File: config.mk
export PLATFORM = ihp-sg13g2
export DESIGN_NAME = div_scheduler
export DESIGN_NICKNAME = d
export VERILOG_FILES = /design/src/rtl/div_scheduler.sv
export SDC_FILE = /design/constraint.sdc
export NUM_CORES = 1
export LEC_CHECK = 0
export BUFFER_PORTS_ARGS = -buffer_cell sg13g2_buf_2
export CAP_MARGIN = 5
export CORE_MARGIN = 20
export CORE_UTILIZATION = 37
export CTS_BUF_LIST = sg13g2_buf_2 sg13g2_buf_4 sg13g2_buf_8
export DETAILED_ROUTE_END_ITERATION = 16
export MAX_ROUTING_LAYER = Metal4
export PLACE_DENSITY_LB_ADDON = 0.2
export SYNTH_ARGS = -nofsm -noshare
export SYNTH_HDL_FRONTEND = slang
export SYNTH_SLANG_ARGS = --single-unit
File: constraint.sdc
create_clock -name clk -period 1.5 [get_ports clk]
set_input_delay 0.15 -clock clk [delete_from_list [all_inputs] [get_ports clk]]
set_output_delay 0.15 -clock clk [all_outputs]
set_load 0.05 [all_outputs]
File: src/rtl/div_scheduler.sv
// div_scheduler: round-robin arbiter feeding one shared serial Divider, one job in flight.
// Optional DIV_TIMEOUT_EN adds a WAIT/RECV watchdog that answers with rsp_err and all-ones data.
module div_scheduler #(
  parameter int NIB = 4,
  parameter int RES_W = 8,
  parameter int TIMEOUT = 64
) (
  input  logic             clk,
  input  logic             rst_n,
  input  logic             req0_valid,
  input  logic             req1_valid,
  input  logic [4*NIB-1:0] req0_data,
  input  logic [4*NIB-1:0] req1_data,
  output logic             req0_ready,
  output logic             req1_ready,
  output logic             in_valid,
  output logic [3:0]       in_data,
  input  logic             out_valid,
  input  logic             out_data,
  output logic             rsp_valid,
  output logic             rsp_id,
  output logic [RES_W-1:0] rsp_data,
  output logic             rsp_err
);
  localparam int NW = $clog2(NIB + 1);
  localparam int BW = $clog2(RES_W + 1);
  typedef enum logic [2:0] {IDLE, SEND, WAIT, RECV, RESP} state_t;
  state_t state;
  logic [4*NIB-1:0] cap, sh, sel;
  logic [NW-1:0] ncnt;
  logic [BW-1:0] bcnt;
  logic [RES_W-1:0] res, res_nx;
  logic pri, owner, grant0, grant1, last_bit;
`ifdef DIV_TIMEOUT_EN
  localparam int TW = $clog2(TIMEOUT + 1);
  logic [TW-1:0] tcnt;
`else
  assign rsp_err = 1'b0;
`endif
  // pri names the requester preferred on a tie; it flips away from whoever was just granted
  always_comb begin
    grant0 = state == IDLE && req0_valid && (!req1_valid || !pri);
    grant1 = state == IDLE && req1_valid && (!req0_valid || pri);
    sel = grant1 ? req1_data : req0_data;
    sh = cap << 4;
    res_nx = (res << 1) | RES_W'(out_data);
    last_bit = (state == WAIT || state == RECV) && out_valid && bcnt == BW'(RES_W - 1);
  end
  assign req0_ready = rst_n && grant0;
  assign req1_ready = rst_n && grant1;
  always_ff @(posedge clk or negedge rst_n) begin
    if (!rst_n) begin
      state <= IDLE;
      cap <= '0;
      ncnt <= '0;
      bcnt <= '0;
      res <= '0;
      pri <= 1'b0;
      owner <= 1'b0;
      in_valid <= 1'b0;
      in_data <= '0;
      rsp_valid <= 1'b0;
      rsp_id <= 1'b0;
      rsp_data <= '0;
`ifdef DIV_TIMEOUT_EN
      rsp_err <= 1'b0;
      tcnt <= '0;
`endif
    end else begin
      case (state)
        IDLE: if (grant0 || grant1) begin
          state <= SEND;
          owner <= grant1;
          pri <= grant0;
          cap <= sel;
          ncnt <= '0;
          in_valid <= 1'b1;
          in_data <= sel[4*NIB-1 -: 4];
        end
        SEND: if (ncnt == NW'(NIB - 1)) begin
          state <= WAIT;
          ncnt <= '0;
          in_valid <= 1'b0;
          in_data <= '0;
`ifdef DIV_TIMEOUT_EN
          tcnt <= '0;
`endif
        end else begin
          ncnt <= ncnt + NW'(1);
          cap <= sh;
          in_data <= sh[4*NIB-1 -: 4];
        end
        WAIT, RECV: begin
          if (out_valid) begin
            res <= res_nx;
            bcnt <= bcnt + BW'(1);
            state <= RECV;
          end
          if (last_bit) begin
            state <= RESP;
            bcnt <= '0;
            rsp_valid <= 1'b1;
            rsp_id <= owner;
            rsp_data <= res_nx;
`ifdef DIV_TIMEOUT_EN
            rsp_err <= 1'b0;
          end else if (tcnt == TW'(TIMEOUT - 1)) begin
            state <= RESP;
            bcnt <= '0;
            rsp_valid <= 1'b1;
            rsp_id <= owner;
            rsp_data <= '1;
            rsp_err <= 1'b1;
          end else begin
            tcnt <= tcnt + TW'(1);
`endif
          end
        end
        RESP: begin
          rsp_valid <= 1'b0;
          state <= IDLE;
        end
        default: state <= IDLE;
      endcase
    end
  end
endmodule

File: ihp-sg13g2_excerpts/config.mk
# From ihp-sg13g2/config.mk (excerpt)
# A value set with ?= is a default, which the design's own settings replace.
export DONT_USE_CELLS += \
sg13g2_lgcp_1 \
sg13g2_sighold \
sg13g2_slgcp_1 \
sg13g2_dfrbp_2
export MIN_ROUTING_LAYER    ?= Metal2
export MAX_ROUTING_LAYER    ?= Metal5
File: ihp-sg13g2_excerpts/tech.lef
# From ihp-sg13g2/lef/sg13g2_tech.lef (excerpt)
LAYER Metal1
  TYPE ROUTING ;
  DIRECTION HORIZONTAL ;
  PITCH 0.42 ;
  WIDTH 0.16 ;
END Metal1
LAYER Metal2
  TYPE ROUTING ;
  DIRECTION VERTICAL ;
  PITCH 0.48 ;
  WIDTH 0.20 ;
END Metal2
LAYER Metal3
  TYPE ROUTING ;
  DIRECTION HORIZONTAL ;
  PITCH 0.42 ;
  WIDTH 0.20 ;
END Metal3
LAYER Metal4
  TYPE ROUTING ;
  DIRECTION VERTICAL ;
  PITCH 0.48 ;
  WIDTH 0.20 ;
END Metal4
LAYER Metal5
  TYPE ROUTING ;
  DIRECTION HORIZONTAL ;
  PITCH 0.42 ;
  WIDTH 0.20 ;
END Metal5
# From ihp-sg13g2/lef/sg13g2_stdcell.lef (excerpt)
SITE CoreSite
  CLASS CORE ;
  SIZE 0.48 BY 3.78 ;
END CoreSite
File: ihp-sg13g2_excerpts/setRC.tcl
# From ihp-sg13g2/setRC.tcl (excerpt)
# kohm/um and pF/um, for estimates until the routed wires are extracted.
set_layer_rc -layer Metal2 -resistance 2.53519E-03 -capacitance 1.69121E-04
set_layer_rc -layer Metal3 -resistance 1.54329E-03 -capacitance 1.82832E-04
set_layer_rc -layer Metal4 -resistance 6.31424E-04 -capacitance 1.66454E-04
set_layer_rc -layer Metal5 -resistance 6.84051E-04 -capacitance 8.57431E-05
set_wire_rc -signal -resistance 2.07259E-03 -capacitance 1.73072E-04
set_wire_rc -clock -resistance 2.48603E-03 -capacitance 1.44812E-04
File: ihp-sg13g2_excerpts/cells.lib
/* Parts of the Liberty data used for synthesis and timing (excerpt, values as in the source). It
   holds, for a selection of cell families, the type with the most instances after synthesis of run
   1. It also covers part of the worst setup path after synthesis of run 1. Delay tables are given
   for some arcs of that path, cut to the rows and columns near its slews and loads. Where several
   tables fit an arc's edges, the slowest sets its delay; tables that set no delay on this path are
   left out. Everything else is left out. */
/* ihp-sg13g2/lib/sg13g2_stdcell_typ_1p20V_25C.lib */
library (sg13g2_stdcell_typ_1p20V_25C) {
  delay_model : table_lookup;
  capacitive_load_unit (1,pf);
  leakage_power_unit : "1pW";
  time_unit : "1ns";
  voltage_unit : "1V";
  input_threshold_pct_fall : 50;
  input_threshold_pct_rise : 50;
  nom_temperature : 25;
  nom_voltage : 1.2;
  output_threshold_pct_fall : 50;
  output_threshold_pct_rise : 50;
  slew_lower_threshold_pct_fall : 20;
  slew_lower_threshold_pct_rise : 20;
  slew_upper_threshold_pct_fall : 80;
  slew_upper_threshold_pct_rise : 80;
  operating_conditions (sg13g2_stdcell_typ_1p20V_25C) {
    process : 1;
    temperature : 25;
    voltage : 1.2;
  }
  lu_table_template (TIMING_DELAY_7x7ds1) {
    variable_1 : input_net_transition;
    variable_2 : total_output_net_capacitance;
  }
  cell (sg13g2_a21oi_1) {
    area : 9.072;
    cell_leakage_power : 114.477;
    pin (Y) {
      direction : "output";
      function : "!((A1*A2)+B1)";
      max_capacitance : 0.3;
    }
    pin (A1) {
      direction : "input";
      capacitance : 0.00301392;
    }
    pin (A2) {
      direction : "input";
      capacitance : 0.00304949;
    }
    pin (B1) {
      direction : "input";
      capacitance : 0.00287829;
    }
  }
  cell (sg13g2_buf_4) {
    area : 14.5152;
    pin (X) {
      direction : "output";
      function : "A";
      max_capacitance : 1.2;
      timing () {
        related_pin : "A";
        timing_sense : positive_unate;
        timing_type : combinational;
        cell_fall (TIMING_DELAY_7x7ds1) {
          index_1 ("0.0186, 0.0966");
          index_2 ("0.001, 0.0936");
          values ( \
            "0.0624446, 0.126646", \
            "0.0998451, 0.165055" \
          );
        }
      }
    }
    pin (A) {
      direction : "input";
      capacitance : 0.00370215;
    }
  }
  cell (sg13g2_buf_8) {
    area : 23.5872;
    pin (X) {
      direction : "output";
      function : "A";
      max_capacitance : 2.4;
      timing () {
        related_pin : "A";
        timing_sense : positive_unate;
        timing_type : combinational;
        cell_rise (TIMING_DELAY_7x7ds1) {
          index_1 ("0.0966, 0.174, 0.3294, 0.6408");
          index_2 ("0.001, 0.1872");
          values ( \
            "0.0936785, 0.167695", \
            "0.118276, 0.194256", \
            "0.153844, 0.234287", \
            "0.202884, 0.292883" \
          );
        }
      }
    }
    pin (A) {
      direction : "input";
      capacitance : 0.00856578;
    }
  }
  cell (sg13g2_dfrbpq_1) {
    area : 48.9888;
    cell_leakage_power : 510.516;
    pin (Q) {
      direction : "output";
      function : "IQ";
      max_capacitance : 0.3;
      timing () {
        related_pin : "CLK";
        timing_sense : non_unate;
        timing_type : rising_edge;
        cell_rise (TIMING_DELAY_7x7ds1) {
          index_1 ("0.0186, 0.0966, 0.174");
          index_2 ("0.0234, 0.039, 0.0648");
          values ( \
            "0.221556, 0.264872, 0.336742", \
            "0.259702, 0.303134, 0.374646", \
            "0.28525, 0.328671, 0.400172" \
          );
        }
      }
    }
    pin (CLK) {
      direction : "input";
      capacitance : 0.00276968;
    }
    pin (D) {
      direction : "input";
      capacitance : 0.00141962;
    }
    pin (RESET_B) {
      direction : "input";
      capacitance : 0.00508666;
    }
    ff (IQ,IQN) {
      clear : "RESET_B'";
      clocked_on : "CLK";
      next_state : "D";
    }
  }
  cell (sg13g2_mux2_1) {
    area : 18.144;
    cell_leakage_power : 246.339;
    pin (X) {
      direction : "output";
      function : "(!S*A0)+(S*A1)";
      max_capacitance : 0.3;
      timing () {
        related_pin : "S";
        timing_sense : negative_unate;
        timing_type : combinational;
        when : "(A0 * !A1)";
        cell_fall (TIMING_DELAY_7x7ds1) {
          index_1 ("0.0186, 0.0966");
          index_2 ("0.001, 0.0234, 0.039");
          values ( \
            "0.138607, 0.204684, 0.240811", \
            "0.171992, 0.237997, 0.274246" \
          );
        }
      }
    }
    pin (A0) {
      direction : "input";
      capacitance : 0.00278055;
    }
    pin (A1) {
      direction : "input";
      capacitance : 0.00288461;
    }
    pin (S) {
      direction : "input";
      capacitance : 0.00505031;
    }
  }
  cell (sg13g2_nand3b_1) {
    area : 12.7008;
    pin (Y) {
      direction : "output";
      function : "!(!A_N*B*C)";
      max_capacitance : 0.3;
      timing () {
        related_pin : "B";
        timing_sense : negative_unate;
        timing_type : combinational;
        cell_fall (TIMING_DELAY_7x7ds1) {
          index_1 ("0.0186, 0.0966, 0.174");
          index_2 ("0.001, 0.0234");
          values ( \
            "0.0562315, 0.19242", \
            "0.0810279, 0.225939", \
            "0.0980159, 0.25704" \
          );
        }
      }
    }
    pin (A_N) {
      direction : "input";
      capacitance : 0.00222256;
    }
    pin (B) {
      direction : "input";
      capacitance : 0.00297309;
    }
    pin (C) {
      direction : "input";
      capacitance : 0.00298984;
    }
  }
  cell (sg13g2_nor2_1) {
    area : 7.2576;
    cell_leakage_power : 82.9235;
    pin (Y) {
      direction : "output";
      function : "!(A+B)";
      max_capacitance : 0.3;
    }
    pin (A) {
      direction : "input";
      capacitance : 0.00304068;
    }
    pin (B) {
      direction : "input";
      capacitance : 0.00291906;
    }
  }
  cell (sg13g2_nor4_2) {
    area : 21.7728;
    pin (Y) {
      direction : "output";
      function : "!(A+B+C+D)";
      max_capacitance : 0.6;
      timing () {
        related_pin : "C";
        timing_sense : negative_unate;
        timing_type : combinational;
        cell_rise (TIMING_DELAY_7x7ds1) {
          index_1 ("0.0186, 0.0966");
          index_2 ("0.001, 0.0468");
          values ( \
            "0.0914896, 0.366506", \
            "0.115165, 0.392629" \
          );
        }
      }
    }
    pin (A) {
      direction : "input";
      capacitance : 0.00575888;
    }
    pin (B) {
      direction : "input";
      capacitance : 0.00571716;
    }
    pin (C) {
      direction : "input";
      capacitance : 0.00567206;
    }
    pin (D) {
      direction : "input";
      capacitance : 0.00553397;
    }
  }
  cell (sg13g2_o21ai_1) {
    area : 9.072;
    cell_leakage_power : 126.64;
    pin (Y) {
      direction : "output";
      function : "!((A1+A2)*B1)";
      max_capacitance : 0.3;
    }
    pin (A1) {
      direction : "input";
      capacitance : 0.00337155;
    }
    pin (A2) {
      direction : "input";
      capacitance : 0.0033406;
    }
    pin (B1) {
      direction : "input";
      capacitance : 0.00320963;
    }
  }
}
# Yosys cells after proc, flatten, opt, wreduce, memory -nomap -nowiden
# Cells that the tools add are included.
# op_classes
n_eq_ne	11
mux	22
addsub	2
bitwise_logic	1
reduce_logical	29
# op_table
operator	n
$mux 12	2
$pmux 12 s2	1
$mux 3	6
$mux 16	1
$mux 4	4
$reduce_and 2->1	6
$eq 3x2->1 const B	3
$pmux 3 s3	1
$reduce_and 3->1	3
$logic_and 1x1->1	8
$or 8x1->8	1
$pmux 4 s2	1
$ne 2x2->1 const B	3
$pmux 3 s2	1
$reduce_bool 2->1	3
$add 4x1->4 const B	1
$eq 4x3->1 const B	1
$logic_or 1x1->1	4
$pmux 1 s2	2
$add 3x1->3 const B	1
$eq 3x1->1 const B	1
$eq 3x3->1 const B	1
$logic_not 1->1	3
$logic_not 3->1	1
4 further kinds	6
# totals
wordCells	77
ff_bits	46
output_inout_bits	18

# Logic depth before layout (Yosys ltp)
# Gate-level depths: netlist of run 1.
# depth
word_depth	6
ltp_mapped	6

# Worst setup path before layout of run 1
# No wires, ideal clock.
# synth_timing
path_kind	register to register
start	register state[1]
end	register rsp_data[1]
arrival_ns	0.989
slack_ns	0.388
path_stages_with_launch	6
path_buffers	2
cell_sequence	dfrbpq_1 nand3b_1 buf_4 nor4_2 buf_8 mux2_1
# synth_via
elab_chain_len	5
# synth_lines
item	line	text
start, declared	28	state_t state;
start signal, assigned	53	state <= IDLE;
start signal, assigned	72	state <= SEND;
start signal, assigned	81	state <= WAIT;
$eq 3x2->1	47, 70	
$logic_or 1x1->1	47	last_bit = (state == WAIT || state == RECV) && out_valid && bcnt == BW'(RES_W - 1);
$logic_and 1x1->1 (2 in a row)	47	
$reduce_and 2->1 (no line) *	-	
end signal, assigned	104	rsp_data <= res_nx;
end, declared	22	output logic [RES_W-1:0] rsp_data,
# Mark *: on every way between the ends. The rest lies on a longest branch, timed or not.
# A chain may end at the register's enable or synchronous reset.

# Worst setup path in the final report of run 1
# layout_timing
start	register state[2]
end	output port req0_ready
# layout_via
elab_chain_len	4
# layout_lines
item	line	text
$logic_not 3->1	42	grant0 = state == IDLE && req0_valid && (!req1_valid || !pri);
$logic_and 1x1->1 (2 in a row)	42	
$logic_and 1x1->1	49	assign req0_ready = rst_n && grant0;
end, declared	14	output logic req0_ready,
# No other way between the ends.

# Cells and area after synthesis of run 1, for the excerpt's cell types
# synth_cell_usage
lib_cell	n	area_um2
dfrbpq_1	46	2253.5
mux2_1	16	290.3
a21oi_1	16	145.2
o21ai_1	15	136.1
nor2_1	12	87.1
nand3b_1	10	127.0
buf_8	1	23.6
nor4_2	1	21.8
buf_4	1	14.5
other types (20)	92	903.4
total	210	4002.4

# Slew, load and delay along the worst setup path after synthesis of run 1
# No wires, ideal clock.
# synth_path_start
path_kind	register to register
launch_clk_at_ns	0.0000
# synth_path_arcs
lib_cell	arc	edge_in_out	input_slew_ns	fanout	output_load_pF	arc_delay_ns
dfrbpq_1	CLK -> Q	rise -> rise	0.0000	8	0.0267	0.2216
nand3b_1	B -> Y	rise -> fall	0.1163	1	0.0036	0.1022
buf_4	A -> X	fall -> fall	0.0670	10	0.0486	0.1190
nor4_2	C -> Y	fall -> rise	0.0520	4	0.0240	0.2403
buf_8	A -> X	rise -> rise	0.2600	10	0.0415	0.1550
mux2_1	S -> X	rise -> fall	0.0442	1	0.0014	0.1508
# synth_capture
arrival_ns	0.9889
required_time_ns	1.3766
slack_ns	0.3877

==> results of run 1 <==
==> worst max-delay path: stages, from the launching register on <==
cell      delay (ns)
dfrbpq_1        0.23
nor3_2          0.22
buf_1           0.15
and2_1          0.12
and3_1          0.13
buf_2           0.14
==> layer usage <==
metal	routed length (µm)	track usage	up-vias
Metal1	-	-	935
Metal2	3790	0.119	758
Metal3	3590	0.0867	8
Metal4	41	0	0
Metal5	0	-	-
==> through the flow <==
step	hold slack (ns)	setup WS [ns]	power (mW)	instances
detailed placement	0.272	0.301	4.12	274
floorplan	0.247	0.388	3.71	210
global placement	0.266	0.336	4.11	274
global route	0.0981	0.00999	4.82	285
finish	0.117	0.132	4.57	285
CTS	0.108	0.0887	4.62	285
==> flip-flops by register name (all words and copies together), names as in the netlist <==
name / flops
state: 3
owner: 1
in_data: 4
rsp_data: 8
rsp_valid: 1
pri: 1
res: 7
in_valid: 1
cap: 12
rsp_id: 1
bcnt: 4
ncnt: 3
==> area by class of cell <==
| cell class | instances | area share |
|---|---|---|
| sequential | 46 | 0.481 |
| multi-input combinational | 140 | 0.335 |
| timing repair buffer | 77 | 0.141 |
| clock buffer | 9 | 0.0279 |
| inverter | 10 | 0.0116 |
| clock inverter | 2 | 0.00232 |
| tie | 1 | 0.00155 |
==> Yosys cell counts, types with 2 or more instances <==
| library cell | number |
|---|---|
| nand3_1 | 5 |
| a22oi_1 | 5 |
| dfrbpq_1 | 46 |
| a21oi_1 | 16 |
| nand2_1 | 7 |
| inv_1 | 10 |
| o21ai_1 | 15 |
| nor3_1 | 8 |
| a21o_1 | 2 |
| nand2b_1 | 4 |
| a221oi_1 | 8 |
| buf_1 | 10 |
| nor2_1 | 12 |
| nor2b_1 | 10 |
| and4_1 | 4 |
| mux2_1 | 16 |
| and3_1 | 8 |
| xnor2_1 | 2 |
| and2_1 | 3 |
| nand3b_1 | 10 |
==> cell families after synthesis <==
group,synth area share
buf+inv,0.0435
compound gates,0.119
other cells,0.00181
xor+xnor,0.0109
simple gates,0.189
flops,0.563
mux,0.0725
==> worst min-delay path by stage <==
stage,from,to,slack (ns),cells past startpoint
after floorplan,rst_n,bcnt[0],0.25,0
after global placement,ncnt[2],ncnt[2],0.27,1
after detailed placement,ncnt[2],ncnt[2],0.27,1
after CTS,out_data,res[0],0.11,2
after global routing,out_data,res[0],0.1,2
final,out_data,res[0],0.12,2
==> where the power goes <==
| part | switching (mW) | total [mW] | internal (mW) |
|---|---|---|---|
| logic | 0.871 | 1.46 | 0.586 |
| registers | 0.203 | 2.62 | 2.42 |
| clock network | 0.262 | 0.487 | 0.224 |
==> results.sh, run 1 <==
export IMPL_status="finished clean"
export IMPL_rsz0062_at_grt="false"
export IMPL_cts_htree_levels=3
export IMPL_syn_num_nets=248
export IMPL_numCtsBuffers=9
export IMPL_cap_violations=0
export IMPL_cts_buffer_depth=2
export IMPL_dr_first_iter_drc_count=77
export IMPL_final_area_mm2=0.00468
export IMPL_io_pins=56
export IMPL_setup_worst_path_end="req0_ready"
export IMPL_antenna_found_initial=0
export IMPL_power_leakage_nw=366
export IMPL_synthFlopType="dfrbpq_1"
export IMPL_via_per_inst=5.97
export IMPL_worst_r2r_endpoint="rsp_data[7]"
export IMPL_synth_avg_cell_area_um2=19.1
export IMPL_postCtsSetupBuffers=0
export IMPL_ant_nets=0
export IMPL_post_route_cells_drive_above_1_share=0.235
export IMPL_synthTopCellsByArea="dfrbpq_1 56%, mux2_1 7.3%, a21oi_1 3.6%, o21ai_1 3.4%, nand3b_1 3.2%"
export IMPL_finalSetupViolations=0
export IMPL_cts_sink_count=46
export IMPL_die_area_mm2=0.0207
export IMPL_ys_types=29
export IMPL_drv_slew=0
export IMPL_grt_max_degree=9
export IMPL_grt_pass1_vias=1892
export IMPL_r2r_slack_ns=0.32
export IMPL_synth_top_area_share=0.563
export IMPL_timing_slew_headroom=0.876
export IMPL_die_w_um=144
export IMPL_dp_hpwl_um=5860
export IMPL_hp_class="in -> reg"
export IMPL_grt_pass1_wl_um=11700
export IMPL_synth_area_mm2=0.00400
export IMPL_overflow=0
export IMPL_multi_input_area_mm2=0.00157
export IMPL_endpoint_kind="primary output"
export IMPL_clk_latency_ns=0.23
export IMPL_yosysSeqAreaShare=0.563
export IMPL_cts_resized=0
export IMPL_syn_instance_count=210
export IMPL_vias=1701
export IMPL_fillCellCount=617
export IMPL_cp_start_kind="flip-flop"
export IMPL_grtUsageTotal=0.0702
export IMPL_ys_warnings_count=1
export IMPL_final_cell_mix="55 x buf_2, 46 x dfrbpq_1, 22 x buf_1"
export IMPL_powerDensity_mw_per_mm2=975
export IMPL_drt_first_pass_iters=4
export IMPL_core_mm2=0.0102
export IMPL_drv_fanout=0
export IMPL_clock_tree_root_cell="buf_4"
export IMPL_r2r_cells=4
export IMPL_wl_per_cell_um=26.0
export IMPL_ir_worst_vdd_uv=6790
export IMPL_synth_seq_cells=46
export IMPL_gp_congestion=0.651
export IMPL_die_height_um=144
export IMPL_regArea_mm2=0.00225
export IMPL_skew_ns=0.00364
export IMPL_clkTransAtPathRegs_ns=0.04
export IMPL_yosys_area_top_type="dfrbpq_1"
export IMPL_final_common_cell="buf_2"
export IMPL_worst_pin_slew_ns=0.311
export IMPL_utilization=0.460
export IMPL_nNetsFinal=323
export IMPL_hold_buffers=0
export IMPL_startpoint="state[2]"
export IMPL_max_freq_ghz=0.731
export IMPL_path_class="reg -> out"
export IMPL_cp_required_ns=1.35
export IMPL_num_rows=26
export IMPL_portBuffers=54
export IMPL_rr_startpoint="state[1]"
export IMPL_post_route_period_util=0.912
export IMPL_period_minus_slack_ns=1.37
export IMPL_critPathMaxFanout=6
export IMPL_place_area_mm2=0.00454
export IMPL_wirelength_um=7420
export IMPL_start_util=0.393
export IMPL_cts_tree="built"
export IMPL_insertedDiodeCount=0
export IMPL_nWellTaps=0
export IMPL_synthToLayoutAreaGrowth_pct=17.0
export IMPL_setup_tns_ns=0
export IMPL_finalHoldViolCount=0
export IMPL_route_detailed_drc=0
export IMPL_critPathArrivalTime_ns=1.22
No activity file was read; power rests on OpenSTA's default activity.
==> inputs of run 2 (changes only) <==
CORE_UTILIZATION = 55   (was 37)
HOLD_SLACK_MARGIN = 0.12   (was not set)
SKIP_LAST_GASP = 1   (was not set)
==> run 2 against run 1 <==
  * Clock power fell by 2%
  * Non-clock buffer count rose by 4
  * Maximum frequency rose by 7.0%
  * Critical path type unchanged
  * Largest power group unchanged
==> results.sh, run 2 (synthesized netlist as in run 1, its figures left out) <==
export IMPL_place_area_mm2=0.00454
export IMPL_utilization=0.704
export IMPL_die_area_mm2=0.0157
export IMPL_drv_fanout=0
export IMPL_reg_largest_list="cap (12), rsp_data (8), res (7)"
export IMPL_route_detailed_drc=0
export IMPL_grt_pass1_wl_um=11600
export IMPL_insertedDiodeCount=0
export IMPL_path_class="reg -> out"
export IMPL_dp_hpwl_um=5750
export IMPL_vias=1721
export IMPL_largest_register="cap"
export IMPL_clkTransAtPathRegs_ns=0.05
export IMPL_cts_resized=0
export IMPL_max_freq_ghz=0.782
export IMPL_setup_tns_ns=0
export IMPL_io_pins=56
export IMPL_final_cells=289
export IMPL_postCtsSetupBuffers=0
export IMPL_final_cell_mix="55 x buf_2, 46 x dfrbpq_1, 22 x buf_1"
export IMPL_post_route_period_util=0.852
export IMPL_cts_htree_levels=3
export IMPL_ant_nets=0
export IMPL_final_area_mm2=0.00475
export IMPL_critPathArrivalTime_ns=1.13
export IMPL_rsz0062_at_grt="false"
export IMPL_critPathMaxFanout=8
export IMPL_die_w_um=125
export IMPL_period_minus_slack_ns=1.28
export IMPL_report_power_total_mw=4.59
export IMPL_portBuffers=54
export IMPL_final_common_cell="buf_2"
export IMPL_hp_class="in -> reg"
export IMPL_core_mm2=0.00674
export IMPL_wirelength_um=7280
export IMPL_cts_buffer_depth=2
export IMPL_synthToLayoutAreaGrowth_pct=18.6
export IMPL_start_util=0.593
export IMPL_drt_first_pass_iters=4
export IMPL_finalHoldViolCount=0
export IMPL_antenna_found_initial=0
export IMPL_clock_tree_root_cell="buf_4"
export IMPL_cp_required_ns=1.35
export IMPL_dr_first_iter_drc_count=49
export IMPL_timing_slew_headroom=0.879
export IMPL_powerDensity_mw_per_mm2=967
export IMPL_post_route_cells_drive_above_1_share=0.232
export IMPL_crit_chain="nor3_2, and2_1, and3_1, buf_2"
export IMPL_die_height_um=125
export IMPL_cap_violations=0
export IMPL_skew_ns=0.00494
export IMPL_grt_max_degree=9
export IMPL_drv_slew=0
export IMPL_finalSetupViolations=0
export IMPL_dp_cells=274
export IMPL_overflow=0
export IMPL_nNetsFinal=327
export IMPL_numCtsBuffers=9
export IMPL_regArea_mm2=0.00225
export IMPL_worst_pin_slew_ns=0.302
export IMPL_cpMaxStageDelayCell="dfrbpq_1"
export IMPL_cts_sink_count=46
export IMPL_power_leakage_nw=154
export IMPL_grtUsageTotal=0.0926
export IMPL_clk_latency_ns=0.22
export IMPL_cp_slowest_stage_delay_ns=0.25
export IMPL_endpoint_kind="primary output"
export IMPL_via_per_inst=5.96
export IMPL_ir_worst_vdd_uv=7190
export IMPL_gp_congestion=0.639
export IMPL_status="finished clean"
export IMPL_multi_input_area_mm2=0.00157
export IMPL_fillCellCount=311
export IMPL_num_rows=21
export IMPL_grt_pass1_vias=1869
export IMPL_largest_reg_flops=12
export IMPL_wl_per_cell_um=25.2
export IMPL_cts_tree="built"
export IMPL_nWellTaps=0
export IMPL_cp_start_kind="flip-flop"
==> run 2: cell count changes in the layout (fill, tap and decap cells not counted), sizes merged <==
cell,delta
dlygate4sd3,+4
==> run 2: worst max-delay path, delay by kind of cell, from the launching register on <==
family	cells	cell delay (ns)
and+or+nand+nor	3	0.51
DFF	1	0.25
buffers and inverters	1	0.15
==> run 2: layer usage <==
layer	vias up	global-route usage	wire [µm]
Metal2	764	0.164	3840
Metal1	938	-	-
Metal4	0	0	145
Metal5	-	-	0
Metal3	19	0.108	3290
==> run 2: area by class of cell <==
cell class              instances  area share
repair buffers                 81       0.152
tie cells                       1     0.00153
flip-flops and latches         46       0.475
multi-input cells             140       0.330
inverters                      10      0.0115
clock buffers                   9      0.0275
clock inverters                 2     0.00229
==> run 2: path summary, 6_finish.rpt <==
path	start	to	slack, ns	depth (start not counted)
worst max register to register	state[1]	rsp_data[5]	0.33	4
min in group asynchronous	rst_n	res[2]	0.49	2
max in group asynchronous	rst_n	cap[10]	0.51	4
worst max-delay path	state[0]	req0_ready	0.22	4
worst min register to register	ncnt[2]	ncnt[2]	0.28	1
worst min-delay path	req0_data[1]	cap[1]	0.14	3
==> run 2: where the power goes <==
| group | switching (mW) | internal [mW] | total, mW |
|---|---|---|---|
| clock network | 0.254 | 0.225 | 0.479 |
| registers | 0.227 | 2.42 | 2.65 |
| logic | 0.869 | 0.594 | 1.46 |
==> run 2: per-stage QoR <==
stage	hold slack, ns	setup WS (ns)
after global routing	0.138	0.139
after global placement	0.267	0.386
after detailed placement	0.267	0.334
after floorplan	0.247	0.388
after CTS	0.121	0.216
final	0.138	0.222
==> run 2: timing repair <==
action / CTS / global route
endpoints found under the hold margin: 1 / 4
endpoints found under the setup margin: 0 / 0
hold buffers: 1 / 3
==> inputs of run 3 (changes only) <==
CORE_UTILIZATION = 35   (was 55)
==> run 3 against run 2 <==
  * Routed wire length increased by 4.4%
  * Sequential cell count unchanged
  * Final cell count unchanged
  * Critical path type unchanged
  * Largest cell class unchanged
  * Worst hold slack got worse by 0.0052 ns
  * Non-clock buffer count unchanged
  * Largest power group unchanged
  * Maximum frequency decreased by 6.4%
  * Clock-buffer cell count unchanged
  * Total power decreased by 0.44%
  * Combinational power about the same
  * Critical endpoint unchanged
==> results.sh, run 3 (synthesized netlist as in run 1, its figures left out) <==
export IMPL_route_detailed_drc=0
export IMPL_ir_worst_vdd_uv=5900
export IMPL_worst_pin_slew_ns=0.309
export IMPL_crit_family="simple AND/OR/NAND/NOR gates"
export IMPL_fillCellCount=678
export IMPL_report_power_total_mw=4.57
export IMPL_reg_largest_list="cap (12), rsp_data (8), res (7)"
export IMPL_numCtsBuffers=9
export IMPL_status="finished clean"
export IMPL_endpoint_kind="primary output"
export IMPL_cts_sink_count=46
export IMPL_p_sw_mw=1.33
export IMPL_path_class="reg -> out"
export IMPL_via_per_inst=5.86
export IMPL_switching_share=0.292
export IMPL_io_pins=56
export IMPL_die_area_mm2=0.0216
export IMPL_timing_slew_headroom=0.877
export IMPL_ant_nets=0
export IMPL_antenna_found_initial=0
export IMPL_die_height_um=147
export IMPL_wirelength_um=7600
export IMPL_seqPwrFrac=0.575
export IMPL_p_int_mw=3.24
export IMPL_cp_num_buf_inv=2
export IMPL_cp_start_kind="flip-flop"
export IMPL_nWellTaps=0
export IMPL_critPathMaxFanout=6
export IMPL_dr_first_iter_drc_count=85
export IMPL_powerDensity_mw_per_mm2=966
export IMPL_max_freq_ghz=0.732
export IMPL_cap_violations=0
export IMPL_period_minus_slack_ns=1.37
export IMPL_cpMaxStageDelayCell="dfrbpq_1"
export IMPL_power_leakage_nw=403
export IMPL_drv_slew=0
export IMPL_wl_metal3_um=3500
export IMPL_grt_pass1_vias=1883
export IMPL_cts_tree="built"
export IMPL_grt_max_degree=9
export IMPL_core_mm2=0.0109
export IMPL_post_route_period_util=0.910
export IMPL_multi_input_area_mm2=0.00157
export IMPL_clkTransAtPathRegs_ns=0.04
export IMPL_postCtsSetupBuffers=0
export IMPL_finalSetupViolations=0
export IMPL_drv_fanout=0
export IMPL_clk_latency_ns=0.23
export IMPL_wl_per_cell_um=26.3
export IMPL_num_rows=27
export IMPL_largest_reg_flops=12
export IMPL_setup_tns_ns=0
export IMPL_final_cells=289
export IMPL_insertedDiodeCount=0
export IMPL_critPathArrivalTime_ns=1.22
export IMPL_largest_register="cap"
export IMPL_start_util=0.368
export IMPL_cp_required_ns=1.35
export IMPL_final_common_cell="buf_2"
export IMPL_dp_hpwl_um=5940
export IMPL_cp_slowest_stage_delay_ns=0.22
export IMPL_nNetsFinal=327
export IMPL_synthToLayoutAreaGrowth_pct=18.2
export IMPL_overflow=0
export IMPL_rsz0062_at_grt="false"
export IMPL_post_route_cells_drive_above_1_share=0.232
export IMPL_skew_ns=0.00571
export IMPL_die_w_um=147
export IMPL_hp_class="in -> reg"
export IMPL_grtUsageTotal=0.0707
export IMPL_cts_buffer_depth=2
export IMPL_clockPowerShare=0.106
export IMPL_drt_first_pass_iters=4
export IMPL_clock_tree_root_cell="buf_4"
export IMPL_vias=1694
export IMPL_gp_congestion=0.643
export IMPL_cts_htree_levels=3
export IMPL_p_comb_frac=0.319
export IMPL_wl_metal2_um=4070
export IMPL_grt_pass1_wl_um=11900
export IMPL_crit_chain="nor3_2, buf_1, and2_1, and3_1, buf_2"
export IMPL_regArea_mm2=0.00225
export IMPL_final_cell_mix="55 x buf_2, 46 x dfrbpq_1, 24 x buf_1"
export IMPL_portBuffers=54
export IMPL_metal4_wirelength_um=31
export IMPL_utilization=0.435
export IMPL_dp_cells=276
export IMPL_finalHoldViolCount=0
[run 3: cell types whose count changed in the layout (fill, tap and decap cells not counted)]
cell | previous run | this run
buf_1 | 22 | 24
dlygate4sd3_1 | 4 | 2
[run 3: layout make-up]
type	count	area share
clock buffer	9	0.0276
clock inverter	2	0.00230
multi-input combinational	140	0.331
inverter	10	0.0115
tie	1	0.00153
timing repair buffer	81	0.149
sequential	46	0.476
[run 3: path summary, 6_finish.rpt]
check                              from         end  slack (ns)  cells after the start
hold reg to reg                 ncnt[2]     ncnt[2]        0.28                      1
min in group asynchronous         rst_n     cap[11]        0.14                      1
hold / removal             req0_data[2]      cap[2]        0.13                      3
max in group asynchronous         rst_n     bcnt[0]        0.85                      3
setup reg to reg               state[2]      cap[8]        0.34                      5
setup / recovery               state[2]  req0_ready        0.13                      5
[run 3: through the flow]
stage	area [µm²]	hold WS (ns)	worst slack (ns)
after floorplan	4000	0.247	0.388
after global placement	4560	0.263	0.368
after detailed placement	4560	0.270	0.333
after CTS	4730	0.123	0.0961
after global routing	4730	0.124	0.0125
final	4730	0.132	0.135
[run 3: power groups by stage]
| stage | combinational, mW | sequential (mW) | clock, mW |
|---|---|---|---|
| finish | 1.46 | 2.63 | 0.483 |
| global route | 1.61 | 2.67 | 0.537 |
| CTS | 1.48 | 2.64 | 0.497 |
| detailed placement | 1.47 | 2.66 | 0 |
| global placement | 1.46 | 2.66 | 0 |
| floorplan | 0.798 | 2.91 | 0 |
[run 3: repair_timing]
action	4_1_cts	5_1_grt
endpoints found under the hold margin	3	0
gates resized for setup	0	0
hold buffers	2	0
[run 3: layer usage]
layer | track usage | vias to the layer above | part of all wire
Metal5 | - | - | 0
Metal2 | 0.129 | 751 | 0.54
Metal3 | 0.0799 | 8 | 0.46
Metal4 | 0 | 0 | 0.0041
Metal1 | - | 935 | -
[run 3: worst reg2reg max path, stage delays in order, from the launching register on]
cell and delay [ns]:
dfrbpq_1 0.22, nor3_2 0.22, nor2b_2 0.23, buf_1 0.19, nor3_1 0.08, a221oi_1 0.08
